This run uses the IHP SG13G2 PDK with a modified .lib file. The gates' delay, capacitance and power values were changed, so the results differ from those of the original IHP SG13G2. The other PDK files (.lef, .gds, wire RC) are unchanged.

**src/rtl/cva6_dmem_adapter_if.sv**
```systemverilog
// Bus bundle for the CVA6 data-RAM front end: CPU request/response plus RAM-side port.
// slave = adapter view, master = CPU + RAM view.
interface cva6_dmem_adapter_if;
    logic        req_valid;
    logic        req_ready;
    logic [31:0] req_addr;
    logic        req_we;
    logic [1:0]  req_size;
    logic        req_unsigned;
    logic [31:0] req_wdata;
    logic        rsp_valid;
    logic        rsp_ready;
    logic [31:0] rsp_rdata;
    logic        rsp_err;
    logic        ram_req;
    logic        ram_we;
    logic [3:0]  ram_be;
    logic [11:0] ram_addr;
    logic [31:0] ram_wdata;
    logic [31:0] ram_rdata;

    modport slave (
        input  req_valid, req_addr, req_we, req_size, req_unsigned, req_wdata,
        output req_ready,
        output rsp_valid, rsp_rdata, rsp_err,
        input  rsp_ready,
        output ram_req, ram_we, ram_be, ram_addr, ram_wdata,
        input  ram_rdata
    );

    modport master (
        output req_valid, req_addr, req_we, req_size, req_unsigned, req_wdata,
        input  req_ready,
        input  rsp_valid, rsp_rdata, rsp_err,
        output rsp_ready,
        input  ram_req, ram_we, ram_be, ram_addr, ram_wdata,
        output ram_rdata
    );
endinterface

```
**src/rtl/cva6_dmem_adapter.sv**
```systemverilog
// Byte-addressed load/store front end for the 4 KB data RAM: range check, misaligned split
// into two word beats, load alignment/extension into a held response.
module cva6_dmem_adapter #(
    parameter logic [31:0] BASE_ADDR  = 32'h1000_0000,
    parameter int unsigned SIZE_BYTES = 4096
) (
    input logic clk,
    input logic rst,
    cva6_dmem_adapter_if.slave bus
);

    localparam logic [2:0] IDLE  = 3'd0;
    localparam logic [2:0] BEAT0 = 3'd1;
    localparam logic [2:0] BEAT1 = 3'd2;
    localparam logic [2:0] WAIT  = 3'd3;
    localparam logic [2:0] RESP  = 3'd4;

    localparam logic [32:0] LAST_ADDR = {1'b0, BASE_ADDR} + 33'(SIZE_BYTES) - 33'd1;

    logic [2:0]  state;
    logic        we_q;
    logic [1:0]  size_q;
    logic        uns_q;
    logic [1:0]  b_q;
    logic        split_q;
    logic [9:0]  w_q;
    logic [3:0]  be_hi_q;
    logic [31:0] wdata_hi_q;
    logic [31:0] lo_q;

    logic [2:0]  nbytes;
    logic [3:0]  mask;
    logic [32:0] addr33;
    logic [32:0] end33;
    logic        bad;
    logic [11:0] off;
    logic [7:0]  m8;
    logic [63:0] d64;

    always_comb begin
        nbytes = 3'd0;
        mask   = 4'b0000;
        case (bus.req_size)
            2'b00:   begin nbytes = 3'd1; mask = 4'b0001; end
            2'b01:   begin nbytes = 3'd2; mask = 4'b0011; end
            2'b10:   begin nbytes = 3'd4; mask = 4'b1111; end
            default: begin nbytes = 3'd0; mask = 4'b0000; end
        endcase
    end

    // 33-bit math so a request near 0xFFFF_FFFF cannot wrap back into the window.
    assign addr33 = {1'b0, bus.req_addr};
    assign end33  = addr33 + {30'b0, nbytes} - 33'd1;
    assign bad    = (addr33 < {1'b0, BASE_ADDR}) || (end33 > LAST_ADDR) || (bus.req_size == 2'b11);
    assign off    = bus.req_addr[11:0] - BASE_ADDR[11:0];
    assign m8     = {4'b0000, mask} << off[1:0];
    assign d64    = {32'b0, bus.req_wdata} << {off[1:0], 3'b000};

    assign bus.req_ready = (state == IDLE) && !rst;

    logic [63:0] rd64;
    logic [31:0] aligned;
    logic [31:0] load_val;

    always_comb begin
        rd64    = split_q ? {bus.ram_rdata, lo_q} : {32'b0, bus.ram_rdata};
        aligned = 32'(rd64 >> {b_q, 3'b000});
        case (size_q)
            2'b00:   load_val = uns_q ? {24'b0, aligned[7:0]}  : {{24{aligned[7]}}, aligned[7:0]};
            2'b01:   load_val = uns_q ? {16'b0, aligned[15:0]} : {{16{aligned[15]}}, aligned[15:0]};
            default: load_val = aligned;
        endcase
    end

    always_ff @(posedge clk) begin
        if (rst) begin
            state         <= IDLE;
            bus.ram_req   <= 1'b0;
            bus.ram_we    <= 1'b0;
            bus.ram_be    <= 4'b0000;
            bus.ram_addr  <= 12'd0;
            bus.ram_wdata <= 32'd0;
            bus.rsp_valid <= 1'b0;
            bus.rsp_err   <= 1'b0;
            bus.rsp_rdata <= 32'd0;
            we_q          <= 1'b0;
            size_q        <= 2'b00;
            uns_q         <= 1'b0;
            b_q           <= 2'b00;
            split_q       <= 1'b0;
            w_q           <= 10'd0;
            be_hi_q       <= 4'b0000;
            wdata_hi_q    <= 32'd0;
            lo_q          <= 32'd0;
        end else begin
            bus.ram_req <= 1'b0;
            bus.ram_we  <= 1'b0;
            bus.ram_be  <= 4'b0000;
            case (state)
                IDLE: if (bus.req_valid) begin
                    we_q       <= bus.req_we;
                    size_q     <= bus.req_size;
                    uns_q      <= bus.req_unsigned;
                    b_q        <= off[1:0];
                    split_q    <= (m8[7:4] != 4'b0000);
                    w_q        <= off[11:2];
                    be_hi_q    <= m8[7:4];
                    wdata_hi_q <= d64[63:32];
                    if (bad) begin
                        state         <= RESP;
                        bus.rsp_valid <= 1'b1;
                        bus.rsp_err   <= 1'b1;
                        bus.rsp_rdata <= 32'd0;
                    end else begin
                        state         <= BEAT0;
                        bus.ram_req   <= 1'b1;
                        bus.ram_we    <= bus.req_we;
                        bus.ram_be    <= m8[3:0];
                        bus.ram_addr  <= {2'b00, off[11:2]};
                        bus.ram_wdata <= d64[31:0];
                    end
                end
                BEAT0: begin
                    if (split_q) begin
                        state         <= BEAT1;
                        bus.ram_req   <= 1'b1;
                        bus.ram_we    <= we_q;
                        bus.ram_be    <= be_hi_q;
                        bus.ram_addr  <= {2'b00, w_q + 10'd1};
                        bus.ram_wdata <= wdata_hi_q;
                    end else begin
                        state <= WAIT;
                    end
                end
                BEAT1: begin
                    lo_q  <= bus.ram_rdata;
                    state <= WAIT;
                end
                WAIT: begin
                    state         <= RESP;
                    bus.rsp_valid <= 1'b1;
                    bus.rsp_err   <= 1'b0;
                    bus.rsp_rdata <= we_q ? 32'd0 : load_val;
                end
                RESP: if (bus.rsp_ready) begin
                    state         <= IDLE;
                    bus.rsp_valid <= 1'b0;
                    bus.rsp_err   <= 1'b0;
                    bus.rsp_rdata <= 32'd0;
                end
                default: state <= IDLE;
            endcase
        end
    end

endmodule

```
**src/flat_wrapper.sv**
```systemverilog
// flat-port wrapper written by rule: the top's interface ports become plain ports
module cva6_dmem_adapter_flat 
#(
    parameter logic [31:0] BASE_ADDR  = 32'h1000_0000,
    parameter int unsigned SIZE_BYTES = 4096
)
  (clk, rst, bus_req_valid, bus_req_addr, bus_req_we, bus_req_size, bus_req_unsigned, bus_req_wdata, bus_req_ready, bus_rsp_valid, bus_rsp_rdata, bus_rsp_err, bus_rsp_ready, bus_ram_req, bus_ram_we, bus_ram_be, bus_ram_addr, bus_ram_wdata, bus_ram_rdata);
  cva6_dmem_adapter_if bus_i ();
  input logic clk;
  input logic rst;
  input wire logic [$bits(bus_i.req_valid)-1:0] bus_req_valid;
  input wire logic [$bits(bus_i.req_addr)-1:0] bus_req_addr;
  input wire logic [$bits(bus_i.req_we)-1:0] bus_req_we;
  input wire logic [$bits(bus_i.req_size)-1:0] bus_req_size;
  input wire logic [$bits(bus_i.req_unsigned)-1:0] bus_req_unsigned;
  input wire logic [$bits(bus_i.req_wdata)-1:0] bus_req_wdata;
  output wire logic [$bits(bus_i.req_ready)-1:0] bus_req_ready;
  output wire logic [$bits(bus_i.rsp_valid)-1:0] bus_rsp_valid;
  output wire logic [$bits(bus_i.rsp_rdata)-1:0] bus_rsp_rdata;
  output wire logic [$bits(bus_i.rsp_err)-1:0] bus_rsp_err;
  input wire logic [$bits(bus_i.rsp_ready)-1:0] bus_rsp_ready;
  output wire logic [$bits(bus_i.ram_req)-1:0] bus_ram_req;
  output wire logic [$bits(bus_i.ram_we)-1:0] bus_ram_we;
  output wire logic [$bits(bus_i.ram_be)-1:0] bus_ram_be;
  output wire logic [$bits(bus_i.ram_addr)-1:0] bus_ram_addr;
  output wire logic [$bits(bus_i.ram_wdata)-1:0] bus_ram_wdata;
  input wire logic [$bits(bus_i.ram_rdata)-1:0] bus_ram_rdata;
  assign bus_i.req_valid = bus_req_valid;
  assign bus_i.req_addr = bus_req_addr;
  assign bus_i.req_we = bus_req_we;
  assign bus_i.req_size = bus_req_size;
  assign bus_i.req_unsigned = bus_req_unsigned;
  assign bus_i.req_wdata = bus_req_wdata;
  assign bus_req_ready = bus_i.req_ready;
  assign bus_rsp_valid = bus_i.rsp_valid;
  assign bus_rsp_rdata = bus_i.rsp_rdata;
  assign bus_rsp_err = bus_i.rsp_err;
  assign bus_i.rsp_ready = bus_rsp_ready;
  assign bus_ram_req = bus_i.ram_req;
  assign bus_ram_we = bus_i.ram_we;
  assign bus_ram_be = bus_i.ram_be;
  assign bus_ram_addr = bus_i.ram_addr;
  assign bus_ram_wdata = bus_i.ram_wdata;
  assign bus_i.ram_rdata = bus_ram_rdata;
  cva6_dmem_adapter #(.BASE_ADDR(BASE_ADDR), .SIZE_BYTES(SIZE_BYTES)) u_core (.clk(clk), .rst(rst), .bus(bus_i));
endmodule
```
**config.mk**
```make
export PLATFORM = ihp-sg13g2
export DESIGN_NAME = cva6_dmem_adapter_flat
export DESIGN_NICKNAME = d
export VERILOG_FILES = /design/src/rtl/cva6_dmem_adapter_if.sv /design/src/rtl/cva6_dmem_adapter.sv /design/src/flat_wrapper.sv
export SDC_FILE = /design/constraint.sdc
export NUM_CORES = 1
export LEC_CHECK = 0
export BUFFER_PORTS_ARGS = -buffer_cell sg13g2_buf_2
export CAP_MARGIN = 30
export CORE_ASPECT_RATIO = 1.75
export CORE_MARGIN = 22
export CORE_UTILIZATION = 53
export DETAILED_ROUTE_END_ITERATION = 6
export LIB_FILES = /design/modified/sg13g2_stdcell_typ_1p20V_25C.lib
export PLACE_DENSITY = 0.79
export RECOVER_POWER = 50
export SYNTH_ARGS = -nofsm -noshare
export SYNTH_HDL_FRONTEND = slang
export SYNTH_SLANG_ARGS = --single-unit
```
**constraint.sdc**
```tcl
create_clock -name clk -period 2.6 [get_ports clk]
set_input_delay 0.52 -clock clk [delete_from_list [all_inputs] [get_ports clk]]
set_output_delay 0.52 -clock clk [all_outputs]
set_load 0.05 [all_outputs]
```
**ihp-sg13g2_excerpts/config.mk**
```make
# Some lines of ihp-sg13g2/config.mk
# The design's config.mk overrides what is set with ?=.
export DONT_USE_CELLS += \
sg13g2_lgcp_1 \
sg13g2_sighold \
sg13g2_slgcp_1 \
sg13g2_dfrbp_2
export IO_PLACER_V ?= Metal2
export IO_PLACER_H ?= Metal3
export CORE_MARGIN ?= 17.5
export PLACE_DENSITY ?= 0.65
export MIN_ROUTING_LAYER    ?= Metal2
export MAX_ROUTING_LAYER    ?= Metal5
```
**ihp-sg13g2_excerpts/tech.lef**
```lef
# Some lines of ihp-sg13g2/lef/sg13g2_tech.lef
LAYER Metal1
  TYPE ROUTING ;
  DIRECTION HORIZONTAL ;
  PITCH 0.42 ;
  WIDTH 0.16 ;
END Metal1
LAYER Metal2
  TYPE ROUTING ;
  DIRECTION VERTICAL ;
  PITCH 0.48 ;
  WIDTH 0.20 ;
END Metal2
LAYER Metal3
  TYPE ROUTING ;
  DIRECTION HORIZONTAL ;
  PITCH 0.42 ;
  WIDTH 0.20 ;
END Metal3
LAYER Metal4
  TYPE ROUTING ;
  DIRECTION VERTICAL ;
  PITCH 0.48 ;
  WIDTH 0.20 ;
END Metal4
LAYER Metal5
  TYPE ROUTING ;
  DIRECTION HORIZONTAL ;
  PITCH 0.42 ;
  WIDTH 0.20 ;
END Metal5
# Some lines of ihp-sg13g2/lef/sg13g2_stdcell.lef
SITE CoreSite
  CLASS CORE ;
  SIZE 0.48 BY 3.78 ;
END CoreSite
```
**ihp-sg13g2_excerpts/setRC.tcl**
```tcl
# Some lines of ihp-sg13g2/setRC.tcl
# kohm/um and pF/um, for estimates until the routed wires are extracted.
set_layer_rc -layer Metal2 -resistance 2.53519E-03 -capacitance 1.69121E-04
set_layer_rc -layer Metal3 -resistance 1.54329E-03 -capacitance 1.82832E-04
set_layer_rc -layer Metal4 -resistance 6.31424E-04 -capacitance 1.66454E-04
set_layer_rc -layer Metal5 -resistance 6.84051E-04 -capacitance 8.57431E-05
set_wire_rc -signal -resistance 2.07259E-03 -capacitance 1.73072E-04
set_wire_rc -clock -resistance 2.48603E-03 -capacitance 1.44812E-04
```
**ihp-sg13g2_excerpts/modified/cells.lib**
```liberty
/* modified .lib: these are not the original PDK's values */
/* An excerpt, not the whole library; the values are the modified ones that the flow read. It holds,
   for a selection of cell families, the type with the most total area after synthesis (run 1). Some
   cells of the worst setup path after synthesis (run 1) are included. Delay tables are given for
   some arcs of that path, cut to the rows and columns near its slews and loads. Where several
   tables fit an arc's edges, the slowest sets its delay; tables that set no delay on this path are
   left out. The other tables are samples, cut to their first index points. Everything else is left
   out. */
/* /design/modified/sg13g2_stdcell_typ_1p20V_25C.lib (modified) */
library (sg13g2_stdcell_typ_1p20V_25C) {
  delay_model : table_lookup;
  capacitive_load_unit (1,pf);
  leakage_power_unit : "1pW";
  time_unit : "1ns";
  voltage_unit : "1V";
  nom_voltage : 1.2;
  power_lut_template (POWER_7x7ds1) {
    variable_1 : input_transition_time;
    variable_2 : total_output_net_capacitance;
  }
  lu_table_template (TIMING_DELAY_7x7ds1) {
    variable_1 : input_net_transition;
    variable_2 : total_output_net_capacitance;
  }
  power_lut_template (passive_POWER_7x1ds1) {
    variable_1 : input_transition_time;
  }
  cell (sg13g2_a21oi_1) {
    area : 9.072;
    cell_leakage_power : 93.8711;
    pin (Y) {
      direction : "output";
      function : "!((A1*A2)+B1)";
    }
    pin (A1) {
      direction : "input";
      capacitance : 0.00283308;
    }
    pin (A2) {
      direction : "input";
      capacitance : 0.00286652;
    }
    pin (B1) {
      direction : "input";
      capacitance : 0.00270559;
    }
  }
  cell (sg13g2_a221oi_1) {
    area : 14.5152;
    pin (Y) {
      direction : "output";
      function : "!((A1*A2)+(B1*B2)+C1)";
      timing () {
        related_pin : "A2";
        timing_sense : negative_unate;
        timing_type : combinational;
        when : "(A1 * !B1 * !B2 * !C1)";
        cell_fall (TIMING_DELAY_7x7ds1) {
          index_1 ("0.174, 0.3294");
          index_2 ("0.001, 0.0234");
          values ( \
            "0.112074, 0.226075", \
            "0.147756, 0.282244" \
          );
        }
      }
    }
    pin (A1) {
      direction : "input";
      capacitance : 0.00278856;
    }
    pin (A2) {
      direction : "input";
      capacitance : 0.00282232;
    }
    pin (B1) {
      direction : "input";
      capacitance : 0.00274906;
    }
    pin (B2) {
      direction : "input";
      capacitance : 0.00283935;
    }
    pin (C1) {
      direction : "input";
      capacitance : 0.00268455;
    }
  }
  cell (sg13g2_and2_1) {
    area : 9.072;
    cell_leakage_power : 115.592;
    pin (X) {
      direction : "output";
      function : "(A*B)";
      timing () {
        related_pin : "A";
        timing_sense : positive_unate;
        timing_type : combinational;
        cell_rise (TIMING_DELAY_7x7ds1) {
          index_1 ("0.0186, 0.0966, 0.174");
          index_2 ("0.001, 0.0234, 0.039");
          values ( \
            "0.0636456, 0.129679, 0.171634", \
            "0.0945477, 0.161515, 0.203397", \
            "0.114827, 0.182587, 0.224686" \
          );
        }
      }
    }
    pin (A) {
      direction : "input";
      capacitance : 0.00203405;
    }
    pin (B) {
      direction : "input";
      capacitance : 0.0020289;
    }
  }
  cell (sg13g2_buf_1) {
    area : 7.2576;
    cell_leakage_power : 50.7458;
    pin (X) {
      direction : "output";
      function : "A";
    }
    pin (A) {
      direction : "input";
      capacitance : 0.00194652;
    }
  }
  cell (sg13g2_buf_8) {
    area : 23.5872;
    pin (X) {
      direction : "output";
      function : "A";
      timing () {
        related_pin : "A";
        timing_sense : positive_unate;
        timing_type : combinational;
        cell_rise (TIMING_DELAY_7x7ds1) {
          index_1 ("0.0966, 0.174");
          index_2 ("0.001, 0.1872");
          values ( \
            "0.0908681, 0.162664", \
            "0.114728, 0.188428" \
          );
        }
      }
    }
    pin (A) {
      direction : "input";
      capacitance : 0.00736657;
    }
  }
  cell (sg13g2_dfrbpq_1) {
    area : 48.9888;
    cell_leakage_power : 229.732;
    pin (Q) {
      direction : "output";
      function : "IQ";
      timing () {
        related_pin : "CLK";
        timing_sense : non_unate;
        timing_type : rising_edge;
        cell_rise (TIMING_DELAY_7x7ds1) {
          index_1 ("0.0186, 0.0966, 0.174");
          index_2 ("0.001, 0.0234");
          values ( \
            "0.186011, 0.263652", \
            "0.230721, 0.309045", \
            "0.261267, 0.339448" \
          );
        }
      }
    }
    pin (CLK) {
      direction : "input";
      capacitance : 0.00240962;
      internal_power () {
        rise_power (passive_POWER_7x1ds1) {
          index_1 ("0.0186, 0.0966");
          values ( \
            "0.00916884, 0.00884821" \
          );
        }
      }
    }
    pin (D) {
      direction : "input";
      capacitance : 0.00123507;
    }
    pin (RESET_B) {
      direction : "input";
      capacitance : 0.00442539;
    }
    ff (IQ,IQN) {
      clear : "RESET_B'";
      clocked_on : "CLK";
      next_state : "D";
    }
  }
  cell (sg13g2_inv_1) {
    area : 5.4432;
    cell_leakage_power : 28.3514;
    pin (Y) {
      direction : "output";
      function : "!(A)";
      timing () {
        related_pin : "A";
        timing_sense : negative_unate;
        timing_type : combinational;
        cell_rise (TIMING_DELAY_7x7ds1) {
          index_1 ("0.0186, 0.0966, 0.174");
          index_2 ("0.001, 0.0234");
          values ( \
            "0.0137783, 0.0568809", \
            "0.0266884, 0.0853439", \
            "0.0331377, 0.10789" \
          );
        }
      }
    }
    pin (A) {
      direction : "input";
      capacitance : 0.00237998;
    }
  }
  cell (sg13g2_mux2_1) {
    area : 18.144;
    cell_leakage_power : 209.388;
    pin (X) {
      direction : "output";
      function : "(!S*A0)+(S*A1)";
      timing () {
        related_pin : "S";
        timing_sense : positive_unate;
        timing_type : combinational;
        when : "(!A0 * A1)";
        cell_fall (TIMING_DELAY_7x7ds1) {
          index_1 ("0.0186, 0.0966");
          index_2 ("0.001, 0.0234");
          values ( \
            "0.114725, 0.184549", \
            "0.147043, 0.217109" \
          );
        }
      }
      timing () {
        related_pin : "S";
        timing_sense : negative_unate;
        timing_type : combinational;
        when : "(A0 * !A1)";
        cell_fall (TIMING_DELAY_7x7ds1) {
          index_1 ("0.0186, 0.0966");
          index_2 ("0.001, 0.0234");
          values ( \
            "0.146923, 0.216965", \
            "0.182312, 0.252277" \
          );
        }
      }
      internal_power () {
        related_pin : "S";
        rise_power (POWER_7x7ds1) {
          index_1 ("0.0186, 0.0966");
          index_2 ("0.001, 0.0234, 0.039");
          values ( \
            "0.00753372, 0.00784962, 0.00787244", \
            "0.00745791, 0.00775779, 0.00780626" \
          );
        }
      }
    }
    pin (A0) {
      direction : "input";
      capacitance : 0.00228005;
    }
    pin (A1) {
      direction : "input";
      capacitance : 0.00236538;
    }
    pin (S) {
      direction : "input";
      capacitance : 0.00414125;
    }
  }
  cell (sg13g2_nand2_1) {
    area : 7.2576;
    cell_leakage_power : 58.4968;
    pin (Y) {
      direction : "output";
      function : "!(A*B)";
      timing () {
        related_pin : "A";
        timing_sense : negative_unate;
        timing_type : combinational;
        cell_rise (TIMING_DELAY_7x7ds1) {
          index_1 ("0.0186, 0.0966");
          index_2 ("0.001, 0.0234");
          values ( \
            "0.016357, 0.0625394", \
            "0.031468, 0.0932494" \
          );
        }
      }
      internal_power () {
        related_pin : "B";
        rise_power (POWER_7x7ds1) {
          index_1 ("0.0186, 0.0966");
          index_2 ("0.001, 0.0234");
          values ( \
            "0.0013427, 0.00144426", \
            "0.0012377, 0.00135056" \
          );
        }
      }
    }
    pin (A) {
      direction : "input";
      capacitance : 0.0026262;
    }
    pin (B) {
      direction : "input";
      capacitance : 0.00271009;
    }
  }
  cell (sg13g2_nor2_1) {
    area : 7.2576;
    cell_leakage_power : 39.8033;
    pin (Y) {
      direction : "output";
      function : "!(A+B)";
    }
    pin (A) {
      direction : "input";
      capacitance : 0.00258458;
    }
    pin (B) {
      direction : "input";
      capacitance : 0.0024812;
    }
  }
  cell (sg13g2_nor4_2) {
    area : 21.7728;
    pin (Y) {
      direction : "output";
      function : "!(A+B+C+D)";
      timing () {
        related_pin : "A";
        timing_sense : negative_unate;
        timing_type : combinational;
        cell_rise (TIMING_DELAY_7x7ds1) {
          index_1 ("0.0186, 0.0966");
          index_2 ("0.001, 0.0468, 0.078");
          values ( \
            "0.132333, 0.459476, 0.678888", \
            "0.162625, 0.490423, 0.710623" \
          );
        }
      }
    }
    pin (A) {
      direction : "input";
      capacitance : 0.00489505;
    }
    pin (B) {
      direction : "input";
      capacitance : 0.00485959;
    }
    pin (C) {
      direction : "input";
      capacitance : 0.00482125;
    }
    pin (D) {
      direction : "input";
      capacitance : 0.00470387;
    }
  }
  cell (sg13g2_o21ai_1) {
    area : 9.072;
    cell_leakage_power : 88.648;
    pin (Y) {
      direction : "output";
      function : "!((A1+A2)*B1)";
      timing () {
        related_pin : "A1";
        timing_sense : negative_unate;
        timing_type : combinational;
        cell_rise (TIMING_DELAY_7x7ds1) {
          index_1 ("0.0186, 0.0966");
          index_2 ("0.001, 0.0234");
          values ( \
            "0.0541416, 0.181138", \
            "0.0772321, 0.207386" \
          );
        }
      }
    }
    pin (A1) {
      direction : "input";
      capacitance : 0.00256238;
    }
    pin (A2) {
      direction : "input";
      capacitance : 0.00253886;
    }
    pin (B1) {
      direction : "input";
      capacitance : 0.00243932;
    }
  }
  cell (sg13g2_or2_1) {
    area : 9.072;
    cell_leakage_power : 55.1496;
    pin (X) {
      direction : "output";
      function : "(A+B)";
    }
    pin (A) {
      direction : "input";
      capacitance : 0.00182687;
    }
    pin (B) {
      direction : "input";
      capacitance : 0.00169987;
    }
  }
  cell (sg13g2_or3_1) {
    area : 12.7008;
    pin (X) {
      direction : "output";
      function : "(A+B+C)";
      timing () {
        related_pin : "B";
        timing_sense : positive_unate;
        timing_type : combinational;
        cell_fall (TIMING_DELAY_7x7ds1) {
          index_1 ("0.0186, 0.0966");
          index_2 ("0.001, 0.0234");
          values ( \
            "0.147323, 0.233558", \
            "0.179713, 0.266256" \
          );
        }
      }
    }
    pin (A) {
      direction : "input";
      capacitance : 0.00191973;
    }
    pin (B) {
      direction : "input";
      capacitance : 0.00187045;
    }
    pin (C) {
      direction : "input";
      capacitance : 0.00177828;
    }
  }
  cell (sg13g2_tiehi) {
    area : 7.2576;
    cell_leakage_power : 37.1623;
    pin (L_HI) {
      direction : "output";
      function : "1";
    }
  }
  cell (sg13g2_xnor2_1) {
    area : 14.5152;
    cell_leakage_power : 89.5928;
    pin (Y) {
      direction : "output";
      function : "!(A^B)";
      timing () {
        related_pin : "A";
        timing_sense : non_unate;
        timing_type : combinational;
        cell_rise (TIMING_DELAY_7x7ds1) {
          index_1 ("0.0186, 0.0966");
          index_2 ("0.001, 0.0234");
          values ( \
            "0.0397092, 0.136083", \
            "0.0598146, 0.159566" \
          );
        }
      }
    }
    pin (A) {
      direction : "input";
      capacitance : 0.00460987;
    }
    pin (B) {
      direction : "input";
      capacitance : 0.00417241;
    }
  }
}
```
Results with the modified .lib:
* Cells and area after synthesis (run 1), for the excerpt's cell types *
cells by type
  cell              number  total area (um2)
  dfrbpq_1          160     7838.2
  mux2_1            102     1850.7
  nand2_1           180     1306.4
  a21oi_1           131     1188.4
  buf_1             117     849.1
  nor2_1            108     783.8
  o21ai_1           69      626.0
  a221oi_1          41      595.1
  and2_1            48      435.5
  inv_1             46      250.4
  or2_1             26      235.9
  xnor2_1           14      203.2
  buf_8             8       188.7
  nor4_2            5       108.9
  or3_1             6       76.2
  tiehi             1       7.3
  other types (21)  364     4337.1
  total             1426    20880.8

* Slew, load and delay along the worst setup path after synthesis (run 1) *
No wires, ideal clock.

start of the path
  kind = input-to-reg
  arrival at the input port = 0.5200 ns

arcs
  cell      timing arc  edges       slew at the input (ns)  fanout  load (pF)  arc delay (ns)
  buf_8     A->X        fall->fall  0.0000                  6       0.0183     0.0584
  nor4_2    A->Y        fall->rise  0.0212                  3       0.0079     0.1827
  a22oi_1   B1->Y       rise->fall  0.1530                  2       0.0066     0.1055
  nor4_2    C->Y        fall->rise  0.0788                  4       0.0115     0.2059
  a221oi_1  A2->Y       rise->fall  0.1919                  2       0.0051     0.1375
  nor2_1    A->Y        fall->rise  0.0968                  1       0.0042     0.1015
  mux2_1    S->X        rise->fall  0.0724                  1       0.0041     0.1810
  mux2_1    S->X        fall->fall  0.0409                  2       0.0037     0.1323
  or3_1     B->X        fall->fall  0.0396                  1       0.0030     0.1639
  buf_4     A->X        fall->fall  0.0397                  4       0.0088     0.0757
  or4_1     B->X        fall->fall  0.0222                  1       0.0028     0.2178
  a221oi_1  A2->Y       fall->rise  0.0476                  1       0.0075     0.1879
  buf_8     A->X        rise->rise  0.1643                  5       0.0501     0.1311
  buf_16    A->X        rise->rise  0.0427                  10      0.0268     0.0706
  a21o_1    A2->X       rise->rise  0.0212                  1       0.0012     0.0865

at the end point
  arrival = 2.5584 ns
  data required time = 2.4590 ns
  path slack = -0.0994 ns

Results with the modified .lib:
==> out/metrics.csv, run 1 <==
metric;value;unit
Vias per Instance;6.355;
# Taps;0;
Crit Path Max Fanout;8;
# hold bufs at CTS;0;
post-synthesis cell area;0.02088;mm2
CP startpoint kind;input port;
Yosys warning total;1;
commonest cells after routing, fill and taps aside;363 x buf_1, 180 x nand2_1, 160 x dfrbpq_1, 160 x tiehi, 133 x buf_2;
crit path from;bus_req_addr[10];
Die ar.;0.05949;mm2
Final Instance Area;0.02626;mm2
max-capacitance violation count;0;
Port Buf Inserts;186;
layout cell share with drive strength beyond 1;10.80;%
R2R cell count;9;
hpwl dp;45.94;mm
Worst R2R Start;u_core.split_q;
Hold Path Class;flop to flop;
register area share after synthesis;37.54;%
drt first pass iters;5;
diodes inserted;0;
cell count after synthesis;1426;
RePlAce Congestion;0.5728;
skew final;0.004054;ns
Num CTS Buffers;49;
critical path class;input port to flop;
compound-gate portion of the synthesized area;17.55;%
Post-DP Area;0.02457;mm2
total grt overflow;0;
WL/cell;27.80;um
Clock Tree Buf Depth;3;
minimum clock period;2.555;ns
Routed WL;55.33;mm
IO Pins;189;
crit-path leading delay family;simple AND/OR/NAND/NOR gates;
VDD IR max;6.761;mV
failing checks;fanout limit;
period utilisation layout;98.28;%
Setup crit end;u_core.bus.rsp_rdata[15];
vias in the first global route;11540;
Post-layout nets;2096;
RSZ-0062 raised after global routing;true;
power density cells;230.2;mW/mm2
CP max-delay cell;or4_1;
Initial Utilization;53.46;%
final slew viol count;0;
std cell rows;69;
DR vias;12650;
reg-to-reg slack, setup;0.65;ns
DRT antenna net count;0;
final hold viol count;0;
most common cell after layout, fill and taps aside;buf_1;
Metal4 Routed Length;6.802;mm
dominant synthesized flop cell;dfrbpq_1;
chip height;306.6;um
Avg Synthesized Cell Area;14.64;um2
simple-gate share of the synthesized area;24.80;%
initial antenna violation count;0;
Seq cells post-synth;160;
max-fanout violation count;1;
Levels on crit path;16;
critical path endpoint category;flop;
status;finished, violations left;
CP bufs+invs;5;
sum of negative setup slack;0;ns
worst skew pair latency;0.34;ns
pin count of the biggest net entering global routing;17;
total track usage;12.36;%
placed insts;1930;
crit-path max cell delay;0.23;ns
Core Region;0.03906;mm2
post-synthesis mux area share;10.32;%
worst-margin pin slew;0.5613;ns
worst r2r dst;u_core.bus.rsp_rdata[22];
Root Driver;buf_8;
Tot Pwr;6.045;mW
count of cell types in the netlist;37;
area growth from synthesis to layout;25.77;%
Metal2 WL;28.23;mm
Worst-path clk slew;0.02;ns
fmax;0.3913;GHz
global-route wire length before repair;83.02;mm
drt initial violations;1237;
Leakage;573.8;nW
XOR/XNOR Fraction of Synth Area;1.460;%
Critical Path RT;2.79;ns
Num Clock Sinks;160;
crit path DAT;2.75;ns
DRC violations left;0;
CTS tree;built;
Metal3 wire len;20.29;mm
DIE WIDTH;194.0;um
H-tree depth;5;
worst path cell trace;buf_16, nor4_2, buf_2, and2_1, a21oi_2, a221oi_1, buf_2, nor2_2, mux2_1, mux2_1, or3_1, or4_1, a221oi_1, buf_4, buf_8, a21o_1;
largest family of logic cells by synthesized area;simple AND/OR/NAND/NOR gates;
Slew HR;77.61;%
worst hold start;u_core.bus.rsp_err;
Non-Filler Instances;1990;
final setup vio count;0;
[layer usage]
layer	vias up	part of all wire [%]	global-route usage (%)
Metal5	-	0.0090	0
Metal4	2	12	2.184
Metal3	763	37	15.41
Metal2	5768	51	34.01
Metal1	6113	-	-
[Yosys cell counts, types with 9 or more instances]
master	n	area, um2
buf_1	117	849.1
nand4_1	13	141.5
nor2_1	108	783.8
xnor2_1	14	203.2
buf_2	14	127.0
or4_1	10	145.2
a21oi_1	131	1188
nand3_1	58	526.2
a21o_1	70	889.1
buf_4	12	174.2
or2_1	26	235.9
and4_1	14	203.2
a221oi_1	41	595.1
nor4_1	31	337.5
inv_1	46	250.4
and2_1	48	435.5
a22oi_1	31	336.3
o21ai_1	69	626.0
nor3_1	42	381.0
nand2_1	180	1306
nor2b_1	9	81.65
mux2_1	102	1851
nand2b_1	25	226.8
dfrbpq_1	160	7838
[area by class of cell]
| type | count | area [um2] |
|---|---|---|
| fill | 2051 | 12800 |
| sequential | 160 | 7838 |
| clock buffer | 49 | 1504 |
| multi-input combinational | 1064 | 11360 |
| inverter | 46 | 250.4 |
| timing repair buffer | 509 | 4133 |
| tie | 162 | 1176 |
[how the worst min path moves through the flow]
stage	cells past startpoint	slack, ns	end
after floorplan	2	0.28	u_core.bus.ram_be[1]
after global placement	2	0.30	u_core.wdata_hi_q[19]
after detailed placement	2	0.30	u_core.bus.rsp_err
after CTS	2	0.31	u_core.bus.rsp_err
after global routing	3	0.31	u_core.lo_q[28]
final	2	0.31	u_core.bus.rsp_err
[power breakdown]
group / switching (mW) / internal (mW)
clock network: 0.761 / 1.60
registers: 0.0293 / 2.84
logic: 0.486 / 0.327
[tightest hold or removal path: cells and delay by family (launching register included)]
family	cells	cell delay (ns)
DFF	1	0.21
and+or+nand+nor	1	0.03
AOI/OAI and AO/OA	1	0.03
[state kept, by name, indices dropped and copies added (netlist names)]
| signal | flops |
|---|---|
| u_core.bus.ram_addr | 10 |
| u_core.bus.rsp_rdata | 32 |
| u_core.we_q | 1 |
| u_core.uns_q | 1 |
| u_core.lo_q | 32 |
| u_core.b_q | 2 |
| u_core.bus.ram_we | 1 |
| u_core.wdata_hi_q | 24 |
| u_core.be_hi_q | 2 |
| u_core.bus.ram_wdata | 32 |
| u_core.bus.rsp_err | 1 |
| u_core.bus.ram_be | 4 |
| u_core.bus.rsp_valid | 1 |
| u_core.split_q | 1 |
| u_core.bus.ram_req | 1 |
| u_core.w_q | 10 |
| u_core.size_q | 2 |
| u_core.state | 3 |
[kinds of logic after synthesis]
family / count (synthesis)
simple gates: 589
compound gates: 344
buf+inv: 200
flops: 160
mux: 110
xor+xnor: 21
other cells: 2
[metrics by stage]
step | hold WS, ns | setup slack, ns | util, %
6_report | 0.3116 | 0.04473 | 67.24
5_1_grt | 0.3078 | -0.09208 | 67.24
4_1_cts | 0.3094 | 0.008620 | 66.80
3_5_place_dp | 0.3016 | -0.4712 | 62.91
3_3_place_gp | 0.3036 | -0.4378 | 62.91
2_1_floorplan | 0.2798 | 0.01868 | -
[what timing repair did]
item,4_1_cts,5_1_grt
gates resized for setup,1,35
setup endpoints to repair,61,70
pin swaps,0,38
setup buffers,1,10
No activity file was read; power rests on OpenSTA's default activity.
==> inputs of run 2 (changes only) <==
--- a/config.mk
+++ b/config.mk
@@ -7,7 +7,6 @@
 export LEC_CHECK = 0
 export BUFFER_PORTS_ARGS = -buffer_cell sg13g2_buf_2
 export CAP_MARGIN = 30
-export CORE_ASPECT_RATIO = 1.75
 export CORE_MARGIN = 22
 export CORE_UTILIZATION = 53
 export DETAILED_ROUTE_END_ITERATION = 6
Results with the modified .lib:
==> out/metrics.csv, run 2 (synthesis gave the netlist of run 1 again) <==
metric;value;unit;change
minimum clock period;2.591;ns;+0.03554 ns
RSZ-0062 raised after global routing;true;;
Metal4 Routed Length;2.839;mm;-58%
sequential share of power;47.9;%;+0.4 points
Metal2 WL;26.40;mm;-6.5%
H-tree depth;5;;unchanged
Post-layout nets;2076;;-0.95%
DRT antenna net count;0;;unchanged
max-capacitance violation count;0;;unchanged
Num Clock Sinks;160;;unchanged
Sw Pwr;1.234;mW;-3.3%
Root Driver;buf_8;;
DR vias;12020;;-5.0%
global-route wire length before repair;77.84;mm;-6.2%
initial antenna violation count;0;;unchanged
# Taps;0;;unchanged
worst r2r dst;u_core.bus.rsp_rdata[27];;
CTS tree;built;;
Sw Ratio;20.61;%;-0.50 points
Worst-path clk slew;0.02;ns;about the same
Comb power frac;12.9;%;-0.6 points
hpwl dp;41.93;mm;-8.7%
CP startpoint kind;input port;;
commonest cells after routing, fill and taps aside;341 x buf_1, 180 x nand2_1, 160 x dfrbpq_1, 160 x tiehi, 143 x buf_2;;
fmax;0.3860;GHz;-1.4%
vias in the first global route;11670;;+1.1%
Num CTS Buffers;49;;unchanged
diodes inserted;0;;unchanged
Port Buf Inserts;186;;unchanged
area growth from synthesis to layout;24.29;%;
IO Pins;189;;unchanged
final slew viol count;0;;unchanged
Leakage;581.2;nW;+1.3%
crit path from;bus_req_addr[9];;
period utilisation layout;99.65;%;+1.4 points
reg-to-reg slack, setup;0.70;ns;+0.05 ns
Slew HR;84.37;%;+6.8 points
worst hold start;u_core.be_hi_q[2];;
total track usage;11.19;%;-1.2 points
Initial Utilization;53.59;%;+0.13 points
WL/cell;25.88;um;-6.9%
Fin Hold WS;0.3078;ns;-0.003799 ns
final hold viol count;0;;unchanged
Clock Tree Buf Depth;3;;unchanged
Tot Pwr;5.986;mW;-0.98%
Core Region;0.03897;mm2;-0.24%
std cell rows;52;;-25%
R2R cell count;12;;+3
DIE WIDTH;242.5;um;+25%
Hold Path Class;flop to flop;;
status;finished, violations left;;
chip height;242.5;um;-21%
cell internal pwr;4.751;mW;-0.35%
VDD IR max;4.154;mV;-39%
clock share of power;39.2;%;about the same
DRC violations left;0;;unchanged
pin count of the biggest net entering global routing;17;;unchanged
Die ar.;0.05880;mm2;-1.2%
Routed WL;50.98;mm;-7.9%
critical path endpoint category;flop;;
drt first pass iters;5;;unchanged
Crit Path Max Fanout;7;;-1
critical path class;input port to flop;;
sequential cell area;0.007838;mm2;unchanged
worst skew pair latency;0.34;ns;about the same
layout cell share with drive strength beyond 1;10.76;%;-0.043 points
Worst R2R Start;u_core.split_q;;
Top Registers;u_core.bus.ram_wdata: 32 flops, u_core.bus.rsp_rdata: 32 flops, u_core.lo_q: 32 flops;;
hold path cells;2;;unchanged
total grt overflow;0;;unchanged
Vias per Instance;6.099;;-4.0%
RePlAce Congestion;0.5346;;-6.7%
worst-margin pin slew;0.3919;ns;-0.1694 ns
failing checks;fanout limit;;
# hold bufs at CTS;0;;unchanged
crit path DAT;2.79;ns;+0.04 ns
Setup crit end;u_core.bus.rsp_rdata[27];;
final setup vio count;0;;unchanged
multi-input logic area;0.01132;mm2;-0.34%
power density cells;230.6;mW/mm2;+0.20%
skew final;0.01603;ns;+0.01197 ns
Critical Path RT;2.80;ns;about the same
fillers;2056;;+0.24%
drt initial violations;884;;-29%
Metal3 wire len;21.74;mm;+7.1%
max-fanout violation count;1;;unchanged
most common cell after layout, fill and taps aside;buf_1;;
## run 2: cell count changes in the layout (fill, tap and decap cells not counted), sizes merged
cell,delta
buf,-20
## run 2: worst min-delay path by stage
stage / slack [ns] / to
CTS: 0.29 / u_core.bus.ram_be[2]
global route: 0.32 / u_core.lo_q[20]
finish: 0.31 / u_core.bus.ram_be[2]
floorplan: 0.28 / u_core.bus.ram_be[1]
detailed placement: 0.30 / u_core.bus.ram_be[2]
global placement: 0.30 / u_core.bus.ram_be[2]
## run 2: area by class of cell
class / instances / share of cell area, %
Clock buffer: 49 / 5.795
Inverter: 46 / 0.9647
Multi-Input combinational cell: 1064 / 43.63
Sequential cell: 160 / 30.20
Tie cell: 162 / 4.530
Timing Repair Buffer: 489 / 14.88
## run 2: timing repair
item,in CTS,in global routing
hold endpoints to repair,0,0
pin swaps,0,16
setup endpoints to repair,28,61
gates resized for setup,2,21
setup buffers,0,2
## run 2: critical path, cell delays in order
cell	delay, ns
buf_2	0.08
nor4_2	0.19
a22oi_1	0.12
nor4_2	0.21
buf_1	0.13
a22oi_1	0.09
o21ai_1	0.10
and4_1	0.17
nand3_1	0.07
or4_1	0.25
or4_1	0.23
a221oi_1	0.22
buf_4	0.18
buf_2	0.10
a21o_1	0.11
## run 2: power groups by stage
stage	registers, mW	logic [mW]	clock network (mW)
floorplan	2.89	0.506	0
global placement	2.89	0.724	0
detailed placement	2.89	0.742	0
CTS	2.87	0.747	2.36
global route	2.87	0.845	2.47
finish	2.87	0.771	2.35
## run 2: per-layer routing
metal	track usage, %	part of all wire, %	vias up
Metal1	-	-	6063
Metal2	29.04	52	5466
Metal3	16.84	43	485
Metal4	0.2618	5.6	2
Metal5	0	0.0078	-
## run 2: through the flow
| stage | area [um2] | setup TNS, ns | util, % | setup WS, ns | instances |
|---|---|---|---|---|---|
| 2_1_floorplan | 22040 | 0 | - | 0.01868 | 1586 |
| 3_3_place_gp | 24500 | -20.79 | 62.87 | -0.3122 | 1919 |
| 3_5_place_dp | 24500 | -21.53 | 62.87 | -0.3510 | 1919 |
| 4_1_cts | 26010 | 0 | 66.74 | 0.02758 | 1968 |
| 5_1_grt | 25960 | -0.06694 | 66.61 | -0.01880 | 1970 |
| 6_report | 25960 | 0 | 66.61 | 0.009185 | 1970 |
